===== src/rtl/ailn_pkg.sv =====
// -----------------------------------------------------------------------------
// ailn_pkg
//   Shared definitions for the streaming statistics block:
//     - default element width and maximum vector length
//     - Q0.8 reciprocal fraction width
//     - FSM state encoding
//     - latched per-vector configuration struct
// -----------------------------------------------------------------------------
package ailn_pkg;

    localparam int AILN_DW     = 8;    // default element width (unsigned)
    localparam int AILN_MAX_N  = 256;  // default max elements per vector
    localparam int AILN_FRAC_W = 8;    // fraction bits of the Q0.8 reciprocal

    typedef enum logic [2:0] {
        ST_IDLE,
        ST_ACC,
        ST_MEAN,
        ST_VAR,
        ST_OUT
    } ailn_state_e;

    // Per-vector settings captured on start; the length lives separately
    // because its width depends on MAX_N.
    typedef struct packed {
        logic [AILN_FRAC_W-1:0] inv_n;
        logic [1:0]             alpha;
    } ailn_cfg_t;

endpackage


===== src/rtl/ailn_sq_comp.sv =====
// -----------------------------------------------------------------------------
// ailn_sq_comp
//   Combinational compressed square: sq = ((x >> alpha)^2) << (2*alpha).
//   Dropping alpha LSBs before squaring shrinks the multiplier input; the
//   shift back restores magnitude at the cost of low-order precision.
// Ports:
//   x     [DW-1:0]    element value (unsigned)
//   alpha [1:0]       compression shift
//   sq    [2*DW-1:0]  compressed square
// -----------------------------------------------------------------------------
module ailn_sq_comp
    import ailn_pkg::*;
#(
    parameter int DW = AILN_DW
) (
    input  logic [DW-1:0]   x,
    input  logic [1:0]      alpha,
    output logic [2*DW-1:0] sq
);

    logic [DW-1:0]   xs;
    logic [2*DW-1:0] xs_w;
    logic [2*DW-1:0] prod;

    assign xs   = x >> alpha;
    assign xs_w = {{DW{1'b0}}, xs};
    assign prod = xs_w * xs_w;
    // xs < 2^(DW-alpha), so the shifted square always fits in 2*DW bits.
    assign sq   = prod << {alpha, 1'b0};

endmodule


===== src/rtl/ailn_stats_stream.sv =====
// -----------------------------------------------------------------------------
// ailn_stats_stream
//   Streams a vector of unsigned elements, accumulating sum and compressed
//   sum-of-squares, then produces mean = (sum*inv_n)>>8 and
//   var = ((sumsq*inv_n)>>8) - mean^2 (clamped/saturated).
// Ports:
//   i_clk, i_rst          clock, async active-high reset
//   i_start               begin a vector (sampled only in IDLE)
//   i_len [CW-1:0]        element count (clamped to MAX_N)
//   i_inv_n [7:0]         Q0.8 reciprocal of the length
//   i_alpha [1:0]         squaring compression shift
//   i_x, i_valid, o_ready element input handshake (ready only in ACC)
//   o_valid, i_ready      result handshake (valid only in OUT)
//   o_mean [DW-1:0]       mean result
//   o_var [2*DW-1:0]      variance result
//   o_busy                high whenever not IDLE
// -----------------------------------------------------------------------------
module ailn_stats_stream
    import ailn_pkg::*;
#(
    parameter  int DW    = AILN_DW,
    parameter  int MAX_N = AILN_MAX_N,
    localparam int CW    = $clog2(MAX_N) + 1
) (
    input  logic            i_clk,
    input  logic            i_rst,
    input  logic            i_start,
    input  logic [CW-1:0]   i_len,
    input  logic [7:0]      i_inv_n,
    input  logic [1:0]      i_alpha,
    input  logic [DW-1:0]   i_x,
    input  logic            i_valid,
    output logic            o_ready,
    output logic            o_valid,
    input  logic            i_ready,
    output logic [DW-1:0]   o_mean,
    output logic [2*DW-1:0] o_var,
    output logic            o_busy
);

    localparam int FW    = AILN_FRAC_W;
    localparam int SUM_W = DW + CW;
    localparam int SSQ_W = 2*DW + CW;

    ailn_state_e      state;
    ailn_cfg_t        cfg;
    logic [CW-1:0]    len_q;
    logic [CW-1:0]    cnt;
    logic [SUM_W-1:0] sum;
    logic [SSQ_W-1:0] sumsq;

    // ---------------------------------------------------------------------
    // Element path
    // ---------------------------------------------------------------------
    logic [2*DW-1:0] x_sq;
    logic [CW-1:0]   len_clamped;
    logic [CW-1:0]   cnt_nxt;
    logic            xfer;

    ailn_sq_comp #(.DW(DW)) u_sq (
        .x     (i_x),
        .alpha (cfg.alpha),
        .sq    (x_sq)
    );

    assign len_clamped = (i_len > CW'(MAX_N)) ? CW'(MAX_N) : i_len;
    assign cnt_nxt     = cnt + CW'(1);
    // o_ready is only ever set in ACC, so it alone qualifies the transfer.
    assign xfer        = i_valid && o_ready;

    // ---------------------------------------------------------------------
    // Result datapath (evaluated from the settled accumulators)
    // ---------------------------------------------------------------------
    logic [SUM_W+FW-1:0] mean_prod;
    logic [SUM_W-1:0]    mean_q;
    logic [DW-1:0]       mean_sat;

    assign mean_prod = {{FW{1'b0}}, sum} * {{SUM_W{1'b0}}, cfg.inv_n};
    assign mean_q    = mean_prod[SUM_W+FW-1:FW];
    assign mean_sat  = (|mean_q[SUM_W-1:DW]) ? {DW{1'b1}} : mean_q[DW-1:0];

    logic [SSQ_W+FW-1:0] var_prod;
    logic [SSQ_W-1:0]    var_q;
    logic [2*DW-1:0]     mean_sq;
    logic [SSQ_W-1:0]    mean_sq_w;
    logic [SSQ_W-1:0]    var_diff;
    logic [2*DW-1:0]     var_sat;

    assign var_prod  = {{FW{1'b0}}, sumsq} * {{SSQ_W{1'b0}}, cfg.inv_n};
    assign var_q     = var_prod[SSQ_W+FW-1:FW];
    // o_mean already holds the saturated mean written in MEAN.
    assign mean_sq   = {{DW{1'b0}}, o_mean} * {{DW{1'b0}}, o_mean};
    assign mean_sq_w = {{CW{1'b0}}, mean_sq};
    assign var_diff  = var_q - mean_sq_w;
    assign var_sat   = (var_q < mean_sq_w)          ? '0 :
                       (|var_diff[SSQ_W-1:2*DW])    ? {(2*DW){1'b1}} :
                                                      var_diff[2*DW-1:0];

    // Truncated fraction bits are intentionally discarded.
    logic unused_frac;
    assign unused_frac = ^{mean_prod[FW-1:0], var_prod[FW-1:0]};

    // ---------------------------------------------------------------------
    // Control FSM with registered handshake outputs
    // ---------------------------------------------------------------------
    always_ff @(posedge i_clk or posedge i_rst) begin
        if (i_rst) begin
            state   <= ST_IDLE;
            cfg     <= '0;
            len_q   <= '0;
            cnt     <= '0;
            sum     <= '0;
            sumsq   <= '0;
            o_ready <= 1'b0;
            o_valid <= 1'b0;
            o_busy  <= 1'b0;
            o_mean  <= '0;
            o_var   <= '0;
        end else begin
            case (state)
                ST_IDLE: begin
                    if (i_start) begin
                        cfg.inv_n <= i_inv_n;
                        cfg.alpha <= i_alpha;
                        len_q     <= len_clamped;
                        cnt       <= '0;
                        sum       <= '0;
                        sumsq     <= '0;
                        o_mean    <= '0;
                        o_var     <= '0;
                        o_busy    <= 1'b1;
                        if (len_clamped != '0) begin
                            state   <= ST_ACC;
                            o_ready <= 1'b1;
                        end else begin
                            // Empty vector: zero results straight away.
                            state   <= ST_OUT;
                            o_valid <= 1'b1;
                        end
                    end
                end
                ST_ACC: begin
                    if (xfer) begin
                        sum   <= sum + {{CW{1'b0}}, i_x};
                        sumsq <= sumsq + {{CW{1'b0}}, x_sq};
                        cnt   <= cnt_nxt;
                        if (cnt_nxt == len_q) o_ready <= 1'b0;
                    end
                    // One cycle after the final transfer the count matches.
                    if (cnt == len_q) state <= ST_MEAN;
                end
                ST_MEAN: begin
                    o_mean <= mean_sat;
                    state  <= ST_VAR;
                end
                ST_VAR: begin
                    o_var   <= var_sat;
                    o_valid <= 1'b1;
                    state   <= ST_OUT;
                end
                ST_OUT: begin
                    if (i_ready) begin
                        o_valid <= 1'b0;
                        o_busy  <= 1'b0;
                        state   <= ST_IDLE;
                    end
                end
                default: begin
                    state   <= ST_IDLE;
                    o_ready <= 1'b0;
                    o_valid <= 1'b0;
                    o_busy  <= 1'b0;
                end
            endcase
        end
    end

endmodule


===== config.mk =====
export PLATFORM = ihp-sg13g2
export DESIGN_NAME = ailn_stats_stream
export DESIGN_NICKNAME = d
export VERILOG_FILES = /design/src/rtl/ailn_pkg.sv /design/src/rtl/ailn_sq_comp.sv /design/src/rtl/ailn_stats_stream.sv
export SDC_FILE = /design/constraint.sdc
export NUM_CORES = 1
export LEC_CHECK = 0
export ABC_AREA = 1
export BUFFER_PORTS_ARGS = -buffer_cell sg13g2_buf_2
export CAP_MARGIN = 20
export CORE_UTILIZATION = 45
export DETAILED_ROUTE_END_ITERATION = 8
export GPL_ROUTABILITY_DRIVEN = 0
export SYNTH_ARGS = -nofsm -noshare
export SYNTH_HDL_FRONTEND = slang
export SYNTH_HIERARCHICAL = 1
export SYNTH_SLANG_ARGS = --single-unit

===== constraint.sdc =====
create_clock -name i_clk -period 8.2 [get_ports i_clk]
set_input_delay 0.82 -clock i_clk [delete_from_list [all_inputs] [get_ports i_clk]]
set_output_delay 0.82 -clock i_clk [all_outputs]
set_load 0.05 [all_outputs]

==> results of run 1 <==
## per-layer routing
metal | vias up | share of wire [%]
Metal1 | 10765 | -
Metal2 | 8093 | 54
Metal3 | 270 | 43
Metal4 | 2 | 2.8
Metal5 | - | 0.079
## report_power, final
part | internal (uW) | total (uW) | switching (uW)
Sequential | 873 | 979 | 107
Combinational | 1650 | 4250 | 2590
Clock | 304 | 468 | 162
Total | 2830 | 5690 | 2860
## state kept, by name, indices dropped and copies added (netlist names)
register  cells
cfg          10
cnt           9
len_q         9
o_busy        1
o_mean        8
o_ready       1
o_valid       1
o_var        16
state         3
sum          17
sumsq        25
## kinds of logic after synthesis
logic type	share of synthesized area [%]
xor gates and xnor gates	22.7
and+or+nand+nor	38.3
DFF	13.7
AOI/OAI and AO/OA	13.3
muxes	0.609
other	0.0203
buffers and inverters	11.3
## how the worst max path moves through the flow
stage,startpoint,end,depth (start not counted)
4_1_cts,i_x[1],sumsq[24],59
3_5_place_dp,i_x[1],sumsq[24],59
5_1_grt,i_x[1],sumsq[24],59
6_report,i_x[1],sumsq[24],59
2_1_floorplan,i_x[1],sumsq[24],58
3_3_place_gp,i_x[1],sumsq[24],59
## layout by cell type, fill, tap and decap left out
master and n:
mux2_1 12, a21oi_1 224, or2_2 2, buf_1 136
inv_2 10, dfrbpq_1 100, and2_1 30, nor2_1 319
buf_2 58, nand2b_2 6, nand3b_1 6, nand2_2 118
nand3_1 145, nor3_1 36, nor2_2 9, nand4_1 12
nand2_1 821, nor3_2 1, tielo 1, buf_16 17
a221oi_1 3, inv_1 418, inv_4 1, a22oi_1 26
nor2b_2 1, or3_1 1, a21oi_2 14, or2_1 12
nand2b_1 79, nor2b_1 97, xnor2_1 301, inv_8 1
xor2_1 258, nor4_1 5, a21o_1 56, o21ai_1 165
and3_1 1
## worst register-to-register path: cells and delay by family, from the launching register on
family,cells,stage delay [ns]
AOI/OAI and AO/OA,8,0.93
xor gates and xnor gates,5,0.67
and+or+nand+nor,31,2.05
buffers and inverters,14,0.89
DFF,1,0.24
## layout make-up
type	count	area [um^2]
clock buffer	17	771
clock inverter	12	65.3
fill	5217	42300
inverter	418	2310
multi-input combinational	2760	26800
sequential	100	4900
tie	1	7.26
timing repair buffer	194	1510
## metrics by stage
step	utilization [%]	setup WS (ns)	instance area, um^2	hold slack (ns)
after floorplan	-	3.56	35700	0.275
after global placement	45.2	2.99	35500	0.272
after detailed placement	45.2	2.89	35500	0.278
after CTS	46.2	3.12	36400	0.287
after global routing	46.2	2.56	36400	0.308
final	46.2	3.05	36400	0.279
==> results_dict.tcl, run 1 <==
set metrics [dict create \
    run_status "finished with violations" \
    violations "fanout limit" \
    hold_depth 1 \
    cts_setup_buffers 0 \
    die_y_um 317 \
    cp.arrival_ns 5.24 \
    cts.clk_slew.worst_paths_ns 0.03 \
    drv_fanout 1 \
    hp-start "sum[16]" \
    netlist_instances 3413 \
    vias_per_cell 5.46 \
    timing.fmax_ghz 0.194 \
    use_metal4_pct 0 \
    use_metal2_pct 20.0 \
    cp_top_family "simple AND/OR/NAND/NOR gates" \
    cpMostUsedCell "nand2_1" \
    synthTopCellsByArea "nand2_1 (17%), dfrbpq_1 (14%), xnor2_1 (12%)" \
    die_area_um2 100000 \
    setup_viol 0 \
    synth_top_area_share_pct 16.7 \
    overflow 0 \
    start_util_pct 45.4 \
    grt_start_max_net_pins 17 \
    wl_metal4_mm 1.75 \
    grt_pass1_wl_mm 106 \
    r2r_slack_ns 3.29 \
    tap_cells 0 \
    num_rows 74 \
    wl_metal2_mm 34.1 \
    syn_avg_cell_area_um2 10.5 \
    crit_type "in2reg" \
    dpl.cell_count 3473 \
    powerDensity_nw_per_um2 157 \
    root_buffer "buf_16" \
    metal3_usage_pct 13.7 \
    slew_headroom_pct 73.1 \
    crit_path_start_kind "input port" \
    core_um2 78700 \
    finalMaxSlewViolations 0 \
    timing.rr.start "cfg[0]" \
    antenna_found_initial 0 \
    synth_area_um2 35700 \
    cts_made_buffers 17 \
    maxCapViolations 0 \
    dpl.hpwl_mm 54.3 \
    io_pins 59 \
    leakage_uw 2.72 \
    worst_pin_slew_ns 0.675 \
    first_pass_iters 4 \
    hp-class "reg2reg" \
    fin_crit_ns 5.15 \
    n_antenna_cell 0 \
    yosysMostFrequentCell "nand2_1" \
    crit-reg2reg-capture "sumsq[24]" \
    busiest_layer "Metal2" \
    ant_nets 0 \
    netlist_top_cells_count "nand2_1 (821), inv_1 (406), nor2_1 (319)" \
    routedWlPerCell_um 18.1 \
    finalHoldViolations 0 \
    ys_types 40 \
    drt-initial-drc-count 693 \
    syn2layout_area_growth_pct 1.75 \
    dr_total_vias 19130 \
    crit_required_ns 8.30 \
    seq_area_frac_synth_pct 13.7 \
    max_stage_delay_ns 0.22 \
    path_max_fanout 4 \
    stdcell_count 3502 \
    irDropWorstVdd_mv 14.0 \
    skew_ns 0.0116 \
    portBuffers 58 \
    crit_slowest_cell "o21ai_1" \
    cts_tree "built" \
    finalCritPeriodShare_pct 62.7 \
    gr-usage-all-layers_pct 8.28 \
    cts_hold_buf 0 \
    dominantRegCellSynth "dfrbpq_1" \
    drive_gt1_share_pct 6.80 \
    final_nets 3524 \
    yosys_warnings 4 \
    rsz0062_at_grt "false" \
    drc_errors 0 \
    end_kind "register" \
    rr_worst_depth 58 \
    syn-num-nets 3445 \
    grt_pass1_vias 18938 \
    path_buf_inv 15 \
    finalSetupTns_ns 0 \
    power.total_uw 5690 \
    min_to "sum[16]" \
    synth_seq_cells 100 \
    wl_metal3_mm 27.4 \
    htree_levels 4 \
    routed_wl_mm 63.3 \
    cts_resized 0 \
    die_width_um 317 \
    cts.sinks 100 \
    clk_path_buf_depth 2 \
    yosysTopAreaCell "nand2_1" \
    clkLatencyLatePin_ns 0.23 \
]
No activity file was read; power rests on OpenSTA's default activity.
==> inputs of run 2 (changes only) <==
==> constraint.sdc (replaced) <==
create_clock -name i_clk -period 4.7 [get_ports i_clk]
set_input_delay 0.47 -clock i_clk [delete_from_list [all_inputs] [get_ports i_clk]]
set_output_delay 0.47 -clock i_clk [all_outputs]
set_load 0.05 [all_outputs]
==> run 2 against run 1 <==
Via count increased by 2.2%. First-iteration DRC count increased by 32%. Global-route usage about the same. The flow still finishes with violations (fanout limit). Combinational power increased by 82%. Non-clock buffer count increased by 78. Highest routed layer unchanged. Setup slack got worse by 2.8 ns. Final area increased by 2.2%. Clock skew increased by 0.0039 ns. Worst hold slack improved by 0.0048 ns. Routed wire length increased by 1.5%. Critical path depth unchanged.
==> results_dict.tcl, run 2 (synthesized netlist as in run 1, its figures left out) <==
set metrics [dict create \
    run_status "finished with violations" \
    violations "fanout limit" \
    vias_per_cell 5.46 \
    largest_register_ffs 25 \
    tap_cells 0 \
    final_nets 3602 \
    drc_errors 0 \
    regArea_um2 4910 \
    seqPwrFrac_pct 16.7 \
    grt_start_max_net_pins 17 \
    irDropWorstVdd_mv 18.3 \
    num_rows 74 \
    core_um2 78700 \
    finalMaxSlewViolations 0 \
    stdcell_count 3580 \
    gr-usage-all-layers_pct 8.30 \
    cpMostUsedCell "nand2_2" \
    ant_nets 0 \
    sw_frac_of_total_pct 49.8 \
    multiInputGateArea_um2 27000 \
    worst_pin_slew_ns 0.513 \
    end_kind "register" \
    syn2layout_area_growth_pct 3.99 \
    nFillCells 5200 \
    p_int_uw 5150 \
    antenna_found_initial 0 \
    largestRegisters "sumsq (25), sum (17), o_var (16)" \
    die_y_um 317 \
    htree_levels 4 \
    power.total_uw 10300 \
    grt_pass1_vias 18943 \
    leakage_uw 2.68 \
    io_pins 59 \
    crit_type "in2reg" \
    skew_ns 0.0155 \
    clkLatencyLatePin_ns 0.23 \
    finalCritPeriodShare_pct 94.6 \
    power_frac_comb_pct 75.2 \
    r2r_slack_ns 0.33 \
    routedWlPerCell_um 17.9 \
    crit_required_ns 4.80 \
    overflow 0 \
    drt-initial-drc-count 916 \
    dpl.cell_count 3504 \
    finalHoldViolations 0 \
    switchingPower_uw 5110 \
    wl_metal2_mm 34.7 \
    dr_total_vias 19550 \
    cts.sinks 100 \
    crit_slowest_cell "o21ai_1" \
    fin_crit_ns 4.45 \
    wl_metal3_mm 27.4 \
    maxCapViolations 0 \
    root_buffer "buf_16" \
    die_area_um2 100000 \
    wl_metal4_mm 2.04 \
    start_util_pct 45.4 \
    dpl.hpwl_mm 54.4 \
    drive_gt1_share_pct 8.74 \
    cts.clk_slew.worst_paths_ns 0.03 \
    path_max_fanout 4 \
    n_antenna_cell 0 \
    final_common_cell "nand2_1" \
    clock_power_share_pct 8.0 \
    cp.arrival_ns 4.54 \
    routed_wl_mm 64.2 \
    crit_path_start_kind "input port" \
    cts_tree "built" \
    first_pass_iters 5 \
    grt_pass1_wl_mm 106 \
    die_width_um 317 \
    clk_path_buf_depth 2 \
    hp-class "reg2reg" \
    drv_fanout 1 \
    cts_made_buffers 17 \
    setup_viol 0 \
    timing.fmax_ghz 0.225 \
    max_stage_delay_ns 0.15 \
    slew_headroom_pct 79.5 \
    max_flop_register "sumsq" \
    portBuffers 58 \
    powerDensity_nw_per_um2 276 \
    final_cell_mix "nand2_1 (788), inv_1 (407), nor2_1 (315)" \
]
run 2: what timing repair did:
action / in CTS / in global routing
setup buffers: 0 / 47
gates resized for setup: 0 / 74
hold buffers: 0 / 0
setup endpoints to repair: 0 / 22
run 2: final cells by class:
| cell class | instances | share of cell area, % |
|---|---|---|
| Multi-Input combinational cell | 2760 | 72.5 |
| Sequential cell | 100 | 13.2 |
| Inverter | 418 | 6.27 |
| Timing Repair Buffer | 272 | 5.73 |
| Clock buffer | 17 | 2.07 |
| Clock inverter | 12 | 0.176 |
| Tie cell | 1 | 0.0195 |
run 2: routing by layer:
metal   part of all wire (%)  vias to the layer above  GRT usage, %
Metal4                   3.2                        2       0.00422
Metal5                 0.036                        -             0
Metal3                    43                      313          13.5
Metal1                     -                    10931             -
Metal2                    54                     8304          20.3
run 2: power groups by stage:
stage / sequential (uW) / combinational [uW] / clock [uW]
final: 1720 / 7720 / 824
after floorplan: 1720 / 6670 / 0
after global routing: 1750 / 8650 / 879
after CTS: 1720 / 7460 / 842
after global placement: 1730 / 7360 / 0
after detailed placement: 1730 / 7440 / 0
run 2: final timing paths:
path | from | endpoint | cells past startpoint
hold / removal | sum[16] | sum[16] | 1
min in group asynchronous | i_rst | cfg[5] | 2
setup reg to reg | cfg[0] | sumsq[24] | 60
max in group asynchronous | i_rst | sum[16] | 6
hold reg to reg | sum[16] | sum[16] | 1
setup / recovery | i_x[1] | sumsq[24] | 59
run 2: worst max-delay path, delay by kind of cell:
family	cells	cell delay [ns]
xor gates and xnor gates	5	0.60
and+or+nand+nor	31	2.01
buffers and inverters	16	0.76
AOI/OAI and AO/OA	7	0.69
run 2: through the flow:
step / hold slack [ns] / setup WS, ns / utilization [%] / cell area [um^2] / TNS, ns
after floorplan: 0.275 / 0.412 / - / 35700 / 0
after global placement: 0.272 / 0.0655 / 45.5 / 35800 / 0
after detailed placement: 0.279 / -0.0370 / 45.5 / 35800 / -0.0370
after CTS: 0.288 / 0.0982 / 46.5 / 36600 / 0
after global routing: 0.305 / -0.131 / 47.2 / 37200 / -0.303
final: 0.284 / 0.253 / 47.2 / 37200 / 0
==> inputs of run 3 (changes only) <==
--- a/config.mk
+++ b/config.mk
@@ -6,7 +6,7 @@
 export NUM_CORES = 1
 export LEC_CHECK = 0
 export ABC_AREA = 1
-export BUFFER_PORTS_ARGS = -buffer_cell sg13g2_buf_2
+export BUFFER_PORTS_ARGS = -buffer_cell sg13g2_buf_4
 export CAP_MARGIN = 20
 export CORE_UTILIZATION = 45
 export DETAILED_ROUTE_END_ITERATION = 8
==> run 3 against run 2 <==
The run still ends with fanout limit unresolved. Final cell count shrank 0.11%. Routed wire length is essentially flat. Global-route usage is essentially flat. Critical path depth shrank 3. Final area grew 0.81%. Combinational power grew 2%. Sequential power is essentially flat. Fmax grew 2.1%. Clock skew shrank 0.0038 ns. Setup slack gained 0.089 ns. Non-clock buffer count shrank 4. Total power grew 1.5%. Critical path type unchanged. Largest cell class unchanged.
==> results_dict.tcl, run 3 (synthesized netlist as in run 1, its figures left out) <==
set metrics [dict create \
    run_status "finished with violations" \
    violations "fanout limit" \
    n_antenna_cell 0 \
    first_pass_iters 4 \
    io_pins 59 \
    clk_path_buf_depth 2 \
    leakage_uw 2.68 \
    cp.arrival_ns 4.46 \
    cts_tree "built" \
    num_rows 74 \
    die_area_um2 100000 \
    crit_slowest_cell "xnor2_1" \
    clkLatencyLatePin_ns 0.23 \
    final_cell_mix "nand2_1 (795), inv_1 (407), nor2_1 (318)" \
    grt_start_max_net_pins 17 \
    power_frac_comb_pct 75.7 \
    final_nets 3598 \
    ant_nets 0 \
    drv_fanout 1 \
    max_flop_register "sumsq" \
    cts_made_buffers 17 \
    hp-start "sumsq[24]" \
    max_stage_delay_ns 0.17 \
    drc_errors 0 \
    cts.sinks 100 \
    crit_type "in2reg" \
    fin_crit_ns 4.36 \
    finalMaxSlewViolations 0 \
    slew_headroom_pct 64.9 \
    routed_wl_mm 64.1 \
    gr-usage-all-layers_pct 8.31 \
    p_int_uw 5290 \
    cts.clk_slew.worst_paths_ns 0.03 \
    drive_gt1_share_pct 8.45 \
    path_max_fanout 6 \
    end_kind "register" \
    clock_power_share_pct 7.9 \
    finalHoldViolations 0 \
    start_util_pct 45.4 \
    core_um2 78700 \
    overflow 0 \
    grt_pass1_vias 19042 \
    hp-class "reg2reg" \
    largestRegisters "sumsq (25), sum (17), o_var (16)" \
    final_common_cell "nand2_1" \
    rsz0062_at_grt "true" \
    syn2layout_area_growth_pct 4.83 \
    grt_pass1_wl_mm 106 \
    vias_per_cell 5.46 \
    skew_ns 0.0116 \
    cpMostUsedCell "nand2_2" \
    root_buffer "buf_16" \
    finalSetupTns_ns 0 \
    die_width_um 317 \
    worst_pin_slew_ns 0.881 \
    irDropWorstVdd_mv 16.6 \
    antenna_found_initial 0 \
    setup_viol 0 \
    powerDensity_nw_per_um2 278 \
    sw_frac_of_total_pct 49.1 \
    critPathLaunch "i_x[6]" \
    finalCritPeriodShare_pct 92.7 \
    seqPwrFrac_pct 16.5 \
    switchingPower_uw 5120 \
    crit_path_start_kind "input port" \
    largest_register_ffs 25 \
    hold_ws_ns 0.280 \
    portBuffers 58 \
    timing.fmax_ghz 0.229 \
    timing.rr.start "cfg[0]" \
    routedWlPerCell_um 17.9 \
    stdcell_count 3576 \
    htree_levels 4 \
    die_y_um 317 \
    dr_total_vias 19515 \
    tap_cells 0 \
    drt-initial-drc-count 823 \
    crit_required_ns 4.80 \
    dpl.hpwl_mm 54.3 \
    dpl.cell_count 3505 \
    maxCapViolations 0 \
]
-- run 3: cell type report --
type / instances / area [um^2]
flip-flops and latches: 100 / 4910
inverters: 418 / 2340
clock buffers: 17 / 771
tie cells: 1 / 7.26
multi-input cells: 2760 / 26900
fillers: 5133 / 41200
clock inverters: 12 / 65.3
repair buffers: 268 / 2470
-- run 3: path summary, 6_finish.rpt --
kind                        endpoint  slack, ns  depth (start not counted)
min in group asynchronous     cfg[1]       0.67                          2
max in group asynchronous   o_var[1]       3.03                          6
max reg2reg                sumsq[24]       0.36                         57
min reg2reg                sumsq[24]       0.28                          1
min                        sumsq[24]       0.28                          1
max                        sumsq[24]       0.34                         56
-- run 3: timing repair --
action,CTS,global route
resized for setup,0,61
setup buffers,0,43
hold buffers,0,0
endpoints found under the hold margin,0,0
setup endpoints to repair,0,22
-- run 3: power by group through the flow --
stage / clock network (uW) / registers [uW] / logic, uW
2_1_floorplan: 0 / 1720 / 6670
3_3_place_gp: 0 / 1730 / 7460
3_5_place_dp: 0 / 1730 / 7540
4_1_cts: 833 / 1720 / 7560
5_1_grt: 868 / 1750 / 8790
6_report: 818 / 1720 / 7880
-- run 3: critical path: cells and delay by family --
family / cells / cell delay (ns)
AND/OR/NAND/NOR: 27 / 1.69
buffers and inverters: 16 / 0.98
XOR/XNOR: 5 / 0.70
AO/OA/AOI/OAI: 8 / 0.62
-- run 3: layer usage --
| layer | track usage [%] | vias up | wire, um |
|---|---|---|---|
| Metal3 | 13.6 | 277 | 27600 |
| Metal2 | 20.2 | 8313 | 34800 |
| Metal5 | 0 | - | 7 |
| Metal4 | 0.0634 | 2 | 1750 |
| Metal1 | - | 10923 | - |
-- run 3: stage by stage --
stage | total power [uW] | util (%) | setup slack [ns] | area (um^2)
3_3_place_gp | 9200 | 45.9 | 0.0580 | 36100
5_1_grt | 11400 | 47.6 | -0.0538 | 37500
6_report | 10400 | 47.6 | 0.343 | 37500
3_5_place_dp | 9270 | 45.9 | -0.0382 | 36100
2_1_floorplan | 8390 | - | 0.412 | 35700
4_1_cts | 10100 | 47.0 | 0.0612 | 37000
